### src/rtl/arp_table_pkg.sv
// Shared types and constants for the ARP IP->MAC resolution table.
package arp_table_pkg;

    localparam int          C_AGE_W     = 8;
    localparam logic [47:0] C_BCAST_MAC = 48'hFFFF_FFFF_FFFF;

    typedef enum logic [2:0] {
        ST_IDLE,
        ST_LOOKUP,
        ST_REQ,
        ST_WAIT,
        ST_RESP
    } state_t;

    typedef struct packed {
        logic               valid;
        logic [31:0]        ip;
        logic [47:0]        mac;
        logic [C_AGE_W-1:0] age;
    } entry_t;

endpackage

### src/rtl/arp_entry_cam.sv
// ARP cache storage: parallel seek/learn compare, free-slot / round-robin victim write,
// and optional per-entry aging when the ARP_AGING_EN macro is defined.
module arp_entry_cam
    import arp_table_pkg::*;
#(
    parameter int          P_ENTRIES   = 8,
    parameter logic [31:0] P_AGE_TICK  = 32'd156_250_000,
    parameter logic [7:0]  P_AGE_LIMIT = 8'd60
) (
    input  logic        i_clk,
    input  logic        i_rst_n,
    input  logic [31:0] i_learn_ip,
    input  logic [47:0] i_learn_mac,
    input  logic        i_learn_valid,
    input  logic [31:0] i_seek_ip,
    input  logic        i_seek_refresh,
    output logic        o_seek_hit,
    output logic [47:0] o_seek_mac,
    output logic [4:0]  o_entry_count
);

    localparam int IDX_W = $clog2(P_ENTRIES);

    entry_t               ent_q [P_ENTRIES];
    entry_t               ent_d [P_ENTRIES];
    logic [IDX_W-1:0]     vic_q, vic_d;
    logic [P_ENTRIES-1:0] seek_m, learn_m;
    logic                 free_found;
    logic [IDX_W-1:0]     free_idx;

    always_comb begin
        o_seek_hit    = 1'b0;
        o_seek_mac    = '0;
        o_entry_count = '0;
        seek_m        = '0;
        learn_m       = '0;
        for (int i = 0; i < P_ENTRIES; i++) begin
            seek_m[i]  = ent_q[i].valid && (ent_q[i].ip == i_seek_ip);
            learn_m[i] = ent_q[i].valid && (ent_q[i].ip == i_learn_ip);
            if (seek_m[i]) begin
                o_seek_hit = 1'b1;
                o_seek_mac = ent_q[i].mac;
            end
            o_entry_count = o_entry_count + 5'(ent_q[i].valid);
        end
    end

`ifdef ARP_AGING_EN
    logic [31:0] tick_cnt_q, tick_cnt_d;
    logic        tick;

    always_comb begin
        tick       = (tick_cnt_q == P_AGE_TICK - 32'd1);
        tick_cnt_d = tick ? 32'd0 : tick_cnt_q + 32'd1;
    end

    always_ff @(posedge i_clk or negedge i_rst_n) begin
        if (!i_rst_n) tick_cnt_q <= '0;
        else          tick_cnt_q <= tick_cnt_d;
    end
`else
    logic unused_aging;

    always_comb begin
        unused_aging = i_seek_refresh ^ (P_AGE_TICK == 32'd0) ^ (P_AGE_LIMIT == 8'd0);
    end
`endif

    always_comb begin
        ent_d      = ent_q;
        vic_d      = vic_q;
        free_found = 1'b0;
        free_idx   = '0;
`ifdef ARP_AGING_EN
        // Refresh after expiry so an entry hit in its expiry cycle survives.
        for (int i = 0; i < P_ENTRIES; i++) begin
            if (tick && ent_q[i].valid) begin
                if (ent_q[i].age == P_AGE_LIMIT) ent_d[i].valid = 1'b0;
                else                             ent_d[i].age   = ent_q[i].age + 8'd1;
            end
            if (i_seek_refresh && seek_m[i]) begin
                ent_d[i].valid = 1'b1;
                ent_d[i].age   = '0;
            end
        end
`endif
        for (int i = P_ENTRIES - 1; i >= 0; i--) begin
            if (!ent_q[i].valid) begin
                free_found = 1'b1;
                free_idx   = IDX_W'(i);
            end
        end
        if (i_learn_valid) begin
            if (|learn_m) begin
                for (int i = 0; i < P_ENTRIES; i++) begin
                    if (learn_m[i]) begin
                        ent_d[i].valid = 1'b1;
                        ent_d[i].mac   = i_learn_mac;
                        ent_d[i].age   = '0;
                    end
                end
            end else if (free_found) begin
                ent_d[free_idx] = '{valid: 1'b1, ip: i_learn_ip, mac: i_learn_mac, age: '0};
            end else begin
                ent_d[vic_q] = '{valid: 1'b1, ip: i_learn_ip, mac: i_learn_mac, age: '0};
                vic_d        = vic_q + 1'b1;
            end
        end
    end

    always_ff @(posedge i_clk or negedge i_rst_n) begin
        if (!i_rst_n) begin
            for (int i = 0; i < P_ENTRIES; i++) ent_q[i] <= '0;
            vic_q <= '0;
        end else begin
            ent_q <= ent_d;
            vic_q <= vic_d;
        end
    end

endmodule

### src/rtl/arp_ip_mac_table.sv
// IP->MAC resolver: cache lookup, ARP request on miss, wait for learn or timeout.
// Optional entry aging is enabled by defining the ARP_AGING_EN macro.
module arp_ip_mac_table
    import arp_table_pkg::*;
#(
    parameter int          P_ENTRIES     = 8,
    parameter logic [31:0] P_REQ_TIMEOUT = 32'd156_250_000,
    parameter logic [47:0] P_DEFAULT_MAC = C_BCAST_MAC,
    parameter logic [31:0] P_AGE_TICK    = 32'd156_250_000,
    parameter logic [7:0]  P_AGE_LIMIT   = 8'd60
) (
    input  logic        i_clk,
    input  logic        i_rst_n,
    input  logic [31:0] i_seek_ip,
    input  logic        i_seek_ip_valid,
    output logic [47:0] o_seek_mac,
    output logic        o_seek_mac_valid,
    output logic        o_busy,
    input  logic [31:0] i_learn_ip,
    input  logic [47:0] i_learn_mac,
    input  logic        i_learn_valid,
    output logic [31:0] o_arp_req_ip,
    output logic        o_arp_req_valid,
    input  logic        i_arp_req_ready,
    output logic [4:0]  o_entry_count
);

    state_t      state_q, state_d;
    logic [31:0] ip_q, ip_d;
    logic [47:0] mac_q, mac_d;
    logic [31:0] cnt_q, cnt_d;
    logic        cam_hit, learn_hit;
    logic [47:0] cam_mac;

    arp_entry_cam #(
        .P_ENTRIES   (P_ENTRIES),
        .P_AGE_TICK  (P_AGE_TICK),
        .P_AGE_LIMIT (P_AGE_LIMIT)
    ) u_cam (
        .i_clk          (i_clk),
        .i_rst_n        (i_rst_n),
        .i_learn_ip     (i_learn_ip),
        .i_learn_mac    (i_learn_mac),
        .i_learn_valid  (i_learn_valid),
        .i_seek_ip      (ip_q),
        .i_seek_refresh (state_q == ST_LOOKUP),
        .o_seek_hit     (cam_hit),
        .o_seek_mac     (cam_mac),
        .o_entry_count  (o_entry_count)
    );

    always_ff @(posedge i_clk or negedge i_rst_n) begin
        if (!i_rst_n) begin
            state_q <= ST_IDLE;
            ip_q    <= '0;
            mac_q   <= '0;
            cnt_q   <= '0;
        end else begin
            state_q <= state_d;
            ip_q    <= ip_d;
            mac_q   <= mac_d;
            cnt_q   <= cnt_d;
        end
    end

    // A learn for the pending IP short-circuits the table and the timeout alike.
    always_comb begin
        state_d   = state_q;
        ip_d      = ip_q;
        mac_d     = mac_q;
        cnt_d     = cnt_q;
        learn_hit = i_learn_valid && (i_learn_ip == ip_q);
        case (state_q)
            ST_IDLE: begin
                if (i_seek_ip_valid) begin
                    ip_d    = i_seek_ip;
                    state_d = ST_LOOKUP;
                end
            end
            ST_LOOKUP: begin
                if (cam_hit) begin
                    mac_d   = cam_mac;
                    state_d = ST_RESP;
                end else if (learn_hit) begin
                    mac_d   = i_learn_mac;
                    state_d = ST_RESP;
                end else begin
                    state_d = ST_REQ;
                end
            end
            ST_REQ: begin
                if (learn_hit) begin
                    mac_d   = i_learn_mac;
                    state_d = ST_RESP;
                end else if (i_arp_req_ready) begin
                    cnt_d   = '0;
                    state_d = ST_WAIT;
                end
            end
            ST_WAIT: begin
                cnt_d = cnt_q + 32'd1;
                if (learn_hit) begin
                    mac_d   = i_learn_mac;
                    state_d = ST_RESP;
                end else if (cnt_d >= P_REQ_TIMEOUT - 32'd1) begin
                    mac_d   = P_DEFAULT_MAC;
                    state_d = ST_RESP;
                end
            end
            ST_RESP:  state_d = ST_IDLE;
            default:  state_d = ST_IDLE;
        endcase
    end

    always_comb begin
        o_busy           = (state_q != ST_IDLE);
        o_seek_mac_valid = (state_q == ST_RESP);
        o_seek_mac       = mac_q;
        o_arp_req_valid  = (state_q == ST_REQ);
        o_arp_req_ip     = ip_q;
    end

endmodule

### config.mk
export PLATFORM = asap7
export DESIGN_NAME = arp_ip_mac_table
export DESIGN_NICKNAME = d
export VERILOG_FILES = /design/src/rtl/arp_table_pkg.sv /design/src/rtl/arp_entry_cam.sv /design/src/rtl/arp_ip_mac_table.sv
export SDC_FILE = /design/constraint.sdc
export NUM_CORES = 2
export LEC_CHECK = 0
export BUFFER_PORTS_ARGS = -buffer_cell BUFx2_ASAP7_75t_R
export CAP_MARGIN = 30
export CORE_MARGIN = 2
export CORE_UTILIZATION = 63
export CORNER = BC
export DETAILED_ROUTE_END_ITERATION = 10
export PLACE_DENSITY = 0.83
export SKIP_CTS_REPAIR_TIMING = 1
export SYNTH_ARGS = -nofsm -noshare
export SYNTH_HDL_FRONTEND = slang
export SYNTH_SLANG_ARGS = --single-unit
### constraint.sdc
# times in ps, capacitances in fF
create_clock -name i_clk -period 525 [get_ports i_clk]
set_input_delay 78.75 -clock i_clk [delete_from_list [all_inputs] [get_ports i_clk]]
set_output_delay 78.75 -clock i_clk [all_outputs]
set_load 0.5 [all_outputs]
# Word-level counts from Yosys, hierarchy flattened
# Cells that the tools add are included.
[word_totals]
inputBits = 117
register_bits = 830
out_inout_bits = 88
elab_cells = 207
[classes]
bitwise = 4
n_lt_le_gt_ge = 5
mux = 80
reduce_logical = 38
n_eq_ne = 34
addsub = 9
[op_table]
columns = ["operator", "n"]
rows = [
  ["712-bit bitwise mux", 2],
  ["712-bit two-way mux", 1],
  ["48-bit two-way mux", 12],
  ["32-bit == test", 17],
  ["89-bit demux with 3-bit select", 2],
  ["56-bit two-way mux", 9],
  ["57-bit two-way mux", 7],
  ["89-bit two-way mux", 2],
  ["48-bit case mux with 3 select lines", 1],
  ["32-bit two-way mux", 2],
  ["32-bit case mux with 2 select lines", 1],
  ["3-bit two-way mux", 15],
  ["32-bit by 1-bit adder with 32-bit output, second input constant", 1],
  ["32-bit by 28-bit >= comparator with 1-bit output, second input constant", 1],
  ["5-bit by 1-bit adder with 5-bit output", 6],
  ["1-bit two-way mux", 25],
  ["2-bit AND reduction", 11],
  ["1-bit logical AND", 19],
  ["2-bit by 1-bit inequality test with 1-bit output, second input constant", 9],
  ["3-bit case mux with 4 select lines", 1],
  ["3-bit AND reduction", 3],
  ["4-bit >= comparator, second input constant", 2],
  ["4-bit by 1-bit less-than comparator with 1-bit output, second input constant", 2],
  ["3-bit NOT with 4-bit output", 2],
  ["other kinds (13)", 17],
]

# Longest topological paths before layout
[logic_depth]
word_depth = 16
ltp_mapped = 17
depth_no_buf = 14

# Hierarchy
# A second synthesis with hierarchy kept.
[hier_totals]
hier_cells = 5163
hier_area_um2 = 711.008
[by_module_without_submodules]
columns = ["module", "area_each_um2", "cells_each", "n_inst", "seq_area_each_um2"]
rows = [
  ["arp_entry_cam", 598.786, 4315, 1, 246.781],
  ["arp_ip_mac_table", 112.222, 848, 1, 43.594],
]

# Worst setup path after synthesis
# OpenSTA, ideal clock, no wires.
[synth_timing]
kind = "register to register"
start = "reg u_cam.ent_q[711] in the netlist's numbering"
end = "reg u_cam.ent_q[186] in the netlist's numbering"
period_less_slack_ps = 450.5
path_stages_with_launch = 17
setup_slack_ps = 74.5
path_buffers = 4
arrival_ps = 435.7
required_time_ps = 510.2
setup_ps = 14.8
path_cell_list = "DFFASRHQNx1 > BUFx2 > XOR2x2 > FAx1 > INVx1 > FAx1 > FAx1 > AND5x1 > BUFx2 > NAND2x1 > OR3x1 > OAI21x1 > NAND3x1 > NAND2x1 > BUFx2 > BUFx2 > AO21x1"
[synth_between]
elab_chain_len = 9
word_cells_on_any_way = 15
cone_classes = "2 x order compare; 1 x eq/ne; 7 x mux; 1 x bitwise; 4 x reduce/logical"
[synth_lines]
columns = ["element", "line", "source"]
rows = [
  ["start: declaration", "arp_entry_cam.sv:24", "entry_t ent_q [P_ENTRIES];"],
  ["start signal: assignment", "arp_entry_cam.sv:116", "ent_q <= ent_d;"],
  ["3-bit two-way mux", "arp_entry_cam.sv:88", "if (!ent_q[i].valid) begin"],
  ["3-bit NOT with 4-bit output (not written as such)", "arp_entry_cam.sv:103", "ent_d[free_idx] = '{valid: 1'b1, ip: i_learn_ip, mac: i_learn_mac, age: '0};"],
  ["4-bit >= comparator (not written as such) or 4-bit by 1-bit less-than comparator with 1-bit output (tied branches)", "arp_entry_cam.sv:103", ""],
  ["1-bit logical AND (not written as such)", "arp_entry_cam.sv:103", ""],
  ["89-bit two-way mux (not written as such)", "arp_entry_cam.sv:103", ""],
  ["89-bit demux with 3-bit select", "arp_entry_cam.sv:103", ""],
  ["712-bit bitwise mux", "arp_entry_cam.sv:103", ""],
  ["712-bit two-way mux", "arp_entry_cam.sv:102", "end else if (free_found) begin"],
  ["57-bit two-way mux", "arp_entry_cam.sv:94", "if (|learn_m) begin"],
]
# Parallel ways exist; a longest one is shown, timed or not.
# A chain may end at the register's enable or synchronous reset.

# Worst setup path in the final report
[layout_timing]
start = "reg u_cam.ent_q[622] in the netlist's numbering"
end = "reg u_cam.ent_q[600] in the netlist's numbering"
[layout_between]
elab_chain_len = 9
word_cells_on_any_way = 16
cone_classes = "2 x order compare; 8 x mux; 2 x bitwise; 4 x reduce/logical"
[layout_lines]
columns = ["element", "line"]
rows = [
  ["3-bit two-way mux (2 in series)", "arp_entry_cam.sv:88"],
  ["3-bit NOT with 4-bit output (not written as such)", "arp_entry_cam.sv:103"],
  ["4-bit >= comparator (not written as such) or 4-bit by 1-bit less-than comparator with 1-bit output (tied branches)", "arp_entry_cam.sv:103"],
  ["1-bit logical AND (not written as such)", "arp_entry_cam.sv:103"],
  ["89-bit two-way mux (not written as such)", "arp_entry_cam.sv:103"],
  ["89-bit demux with 3-bit select", "arp_entry_cam.sv:103"],
  ["712-bit bitwise mux", "arp_entry_cam.sv:103"],
  ["712-bit two-way mux", "arp_entry_cam.sv:102"],
]
# Parallel ways exist; a longest one is shown, timed or not.

==> results.sh <==
export IMPL_status="completed"
export IMPL_hp_class="primary input to async pin"
export IMPL_min_period_over_period_pct=96.6
export IMPL_ant_nets=0
export IMPL_synthAdderAreaFrac_pct=0.111
export IMPL_async_flop_share_pct=100
export IMPL_cts_buffers=41
export IMPL_synth_largest_area_cell="DFFASRHQNx1"
export IMPL_synth_top_area_share_pct=43.4
export IMPL_yosys_area_share_simple_pct=18.3
export IMPL_max_freq_mhz=1970
export IMPL_netlist_top_cells_count="DFFASRHQNx1 (766), AO21x1 (584), NOR2x1 (501)"
export IMPL_first_global_vias=42895
export IMPL_yosysSeqAreaShare_pct=43.4
export IMPL_pre_cts_ws_ps=47.8
export IMPL_drc=0
export IMPL_worst_slew_pin_slew_ps=253
export IMPL_slew_headroom_pct=20.8
export IMPL_cp_top_family="adder cells"
export IMPL_ys_seq_elements=766
export IMPL_finalHoldViolCount=0
export IMPL_multi_input_area_um2=335
export IMPL_synth_xor_area_share_pct=7.86
export IMPL_dp_hpwl_mm=12.8
export IMPL_synth_area_leaders="DFFASRHQNx1 (43%), AO21x1 (7.6%), NOR2x1 (6.5%), XNOR2x2 (5.0%), OA21x2 (4.7%)"
export IMPL_die_w_um=36.6
export IMPL_drt_initial_drc_count=1733
export IMPL_gp_congestion=0.719
export IMPL_crit_path_max_fanout=58
export IMPL_timing_rr_end="u_cam.ent_q[600]$_DFFE_PN0P_"
export IMPL_total_power_mw=12.8
export IMPL_insertion_delay_ps=83
export IMPL_wl_m4_mm=3.37
export IMPL_dp_cells=5639
export IMPL_wl_per_cell_um=3.18
export IMPL_cts_buffer_depth=3
export IMPL_setup_viol=0
export IMPL_critPathCaptureType="register"
export IMPL_syn_to_final_growth_pct=9.08
export IMPL_nets=5501
export IMPL_gr_usage_all_layers_pct=15.5
export IMPL_cp_start_kind="register"
export IMPL_layout_min_cycle_time_ps=507
export IMPL_cts_tree="built"
export IMPL_core_area_um2=1050
export IMPL_path_common_cell="FAx1"
export IMPL_htree_levels=2
export IMPL_crit_chain="XOR2x2 -> FAx1 -> INVx1 -> FAx1 -> FAx1 -> AND5x1 -> NAND2x1 -> NOR2x1 -> AO21x1 -> NAND3x2 -> BUFx3 -> NAND2x1 -> OA21x2"
export IMPL_totalWireLength_mm=18.1
export IMPL_clock_sinks=766
export IMPL_setup_slack_ps=17.8
export IMPL_via_per_inst=8.79
export IMPL_clock_skew_ps=11.3
export IMPL_initial_core_util_pct=63.5
export IMPL_drtPass1Iterations=7
export IMPL_p_leak_nw=384
export IMPL_worstPathRequired_ps=590
export IMPL_cts_root_buffer="BUFx8"
export IMPL_drive_above_1_share_pct=23.7
export IMPL_grt_max_degree=111
export IMPL_slowest_stage="DFFASRHQNx1"
export IMPL_grt_pass1_wl_mm=26.2
export IMPL_rsz0062_at_grt="false"
export IMPL_worstRegToRegCells=13
export IMPL_synth_most_common_cell="DFFASRHQNx1"
export IMPL_io_buffers=203
export IMPL_worstSetupPathType="register to register"
export IMPL_core_rowCount=120
export IMPL_drt_m2_wl_mm=5.00
export IMPL_final_cells=5713
export IMPL_r2r_start="u_cam.ent_q[622]$_DFFE_PN0P_"
export IMPL_dr_max_layer_used="M7"
export IMPL_clk_pin_slew_ps=15
export IMPL_ys_warn_count=1
export IMPL_max_cap_violations=0
export IMPL_synth_comb_area_leader="compound AO/OA/AOI/OAI gates"
export IMPL_syn_avg_cell_area_um2=0.145
export IMPL_slowest_delay_ps=57
export IMPL_vias=50195
export IMPL_io_pins=205
export IMPL_ys_dominant_reg_cell="DFFASRHQNx1"
export IMPL_diodes=0
export IMPL_synth_compound_area_share_pct=23.6
export IMPL_m3_length_mm=8.70
export IMPL_cp_arrival_ps=572
export IMPL_syn_area_um2=669
export IMPL_synth_distinct_cells=45
export IMPL_reg2reg_slack_ps=18
export IMPL_drv_slew=0
export IMPL_synthCells=4627
export IMPL_ir_drop_mv=13.6
export IMPL_die_y_um=36.6
export IMPL_tns_ps=0
export IMPL_grt_overflow_total=0
export IMPL_power_density_nw_per_um2=17600
export IMPL_regArea_um2=290
export IMPL_die_area_um2=1340
export IMPL_critPathLaunch="u_cam.ent_q[622]$_DFFE_PN0P_"
export IMPL_final_core_util_pct=69.3
export IMPL_fillerInstances=5301
export IMPL_cp_buffers_inverters=2
==> worst max path at each step <==
stage                                         endpoint  slack, ps  cells past startpoint
after floorplan           u_cam.ent_q[186]$_DFFE_PN0P_         75                     16
after global placement    u_cam.ent_q[441]$_DFFE_PN0P_         56                     13
after detailed placement  u_cam.ent_q[617]$_DFFE_PN0P_         48                     13
after CTS                             o_entry_count[2]         37                     10
after global routing      u_cam.ent_q[603]$_DFFE_PN0P_         11                     13
final                     u_cam.ent_q[600]$_DFFE_PN0P_         18                     13
==> cell families after synthesis <==
group                      count (synthesis)
AOI/OAI and AO/OA                       1450
xor gates and xnor gates                 328
adders and majority gates                  4
buffers and inverters                    733
DFF                                      766
other                                      2
and+or+nand+nor                         1344
==> flip-flops by register name (all words and copies together) (netlist names) <==
register      flops
cnt_q            32
o_arp_req_ip     32
o_seek_mac       48
state_q           3
u_cam.ent_q     648
u_cam.vic_q       3
==> cells in the final DEF, fill, tap and decap left out, types with 95 or more instances in the layout <==
cell type    synthesis  routed
BUFx2              384     211
AO22x1             100     100
AO21x1             584     584
XOR2x2             119     119
DFFASRHQNx1        766     766
AND3x1             165     164
TIEHIx1              1     766
NOR2x1             501     500
OA21x2             307     307
OR3x1               95      95
OR4x1              102     102
INVx1              313     313
OAI21x1            129     129
XNOR2x2            209     209
NAND2x1            311     305
BUFx3               23     124
==> worst reg2reg max path: cells and delay by family, from the launching register on <==
family | cells | stage delay (ps)
simple gates | 5 | 168
compound gates | 2 | 52
xor+xnor | 1 | 33
flops | 1 | 57
fa+ha+maj | 3 | 126
buf+inv | 2 | 55
==> routing by layer <==
layer	GRT usage (%)	vias to the layer above
M4	6.07	770
M6	0.0314	21
M1	-	16601
M5	4.81	68
M7	0.584	-
M2	34.0	27359
M3	31.2	5376
==> report_power, final <==
part | internal [mW] | leakage [nW] | total (mW) | switching, mW
combinational | 3.44 | 278 | 6.35 | 2.90
sequential | 3.64 | 90.5 | 4.81 | 1.17
clock | 0.837 | 16.3 | 1.66 | 0.821
total | 7.92 | 384 | 12.8 | 4.90
==> metrics by stage <==
| step | area, µm² | hold slack, ps |
|---|---|---|
| global placement | 713 | 38.2 |
| global route | 730 | 2.97 |
| detailed placement | 713 | 38.5 |
| finish | 730 | 0.847 |
| floorplan | 703 | 37.2 |
| CTS | 730 | 0.281 |
==> area by class of cell <==
type | count | share of cell area (%)
Timing Repair Buffer | 361 | 4.25
Multi-Input combinational cell | 3126 | 45.9
Clock buffer | 60 | 2.09
Sequential cell | 766 | 39.8
Tap cell | 301 | 1.20
Clock inverter | 14 | 0.296
Tie cell | 767 | 4.60
Inverter | 318 | 1.92
Power figures use the tool's default switching activity.
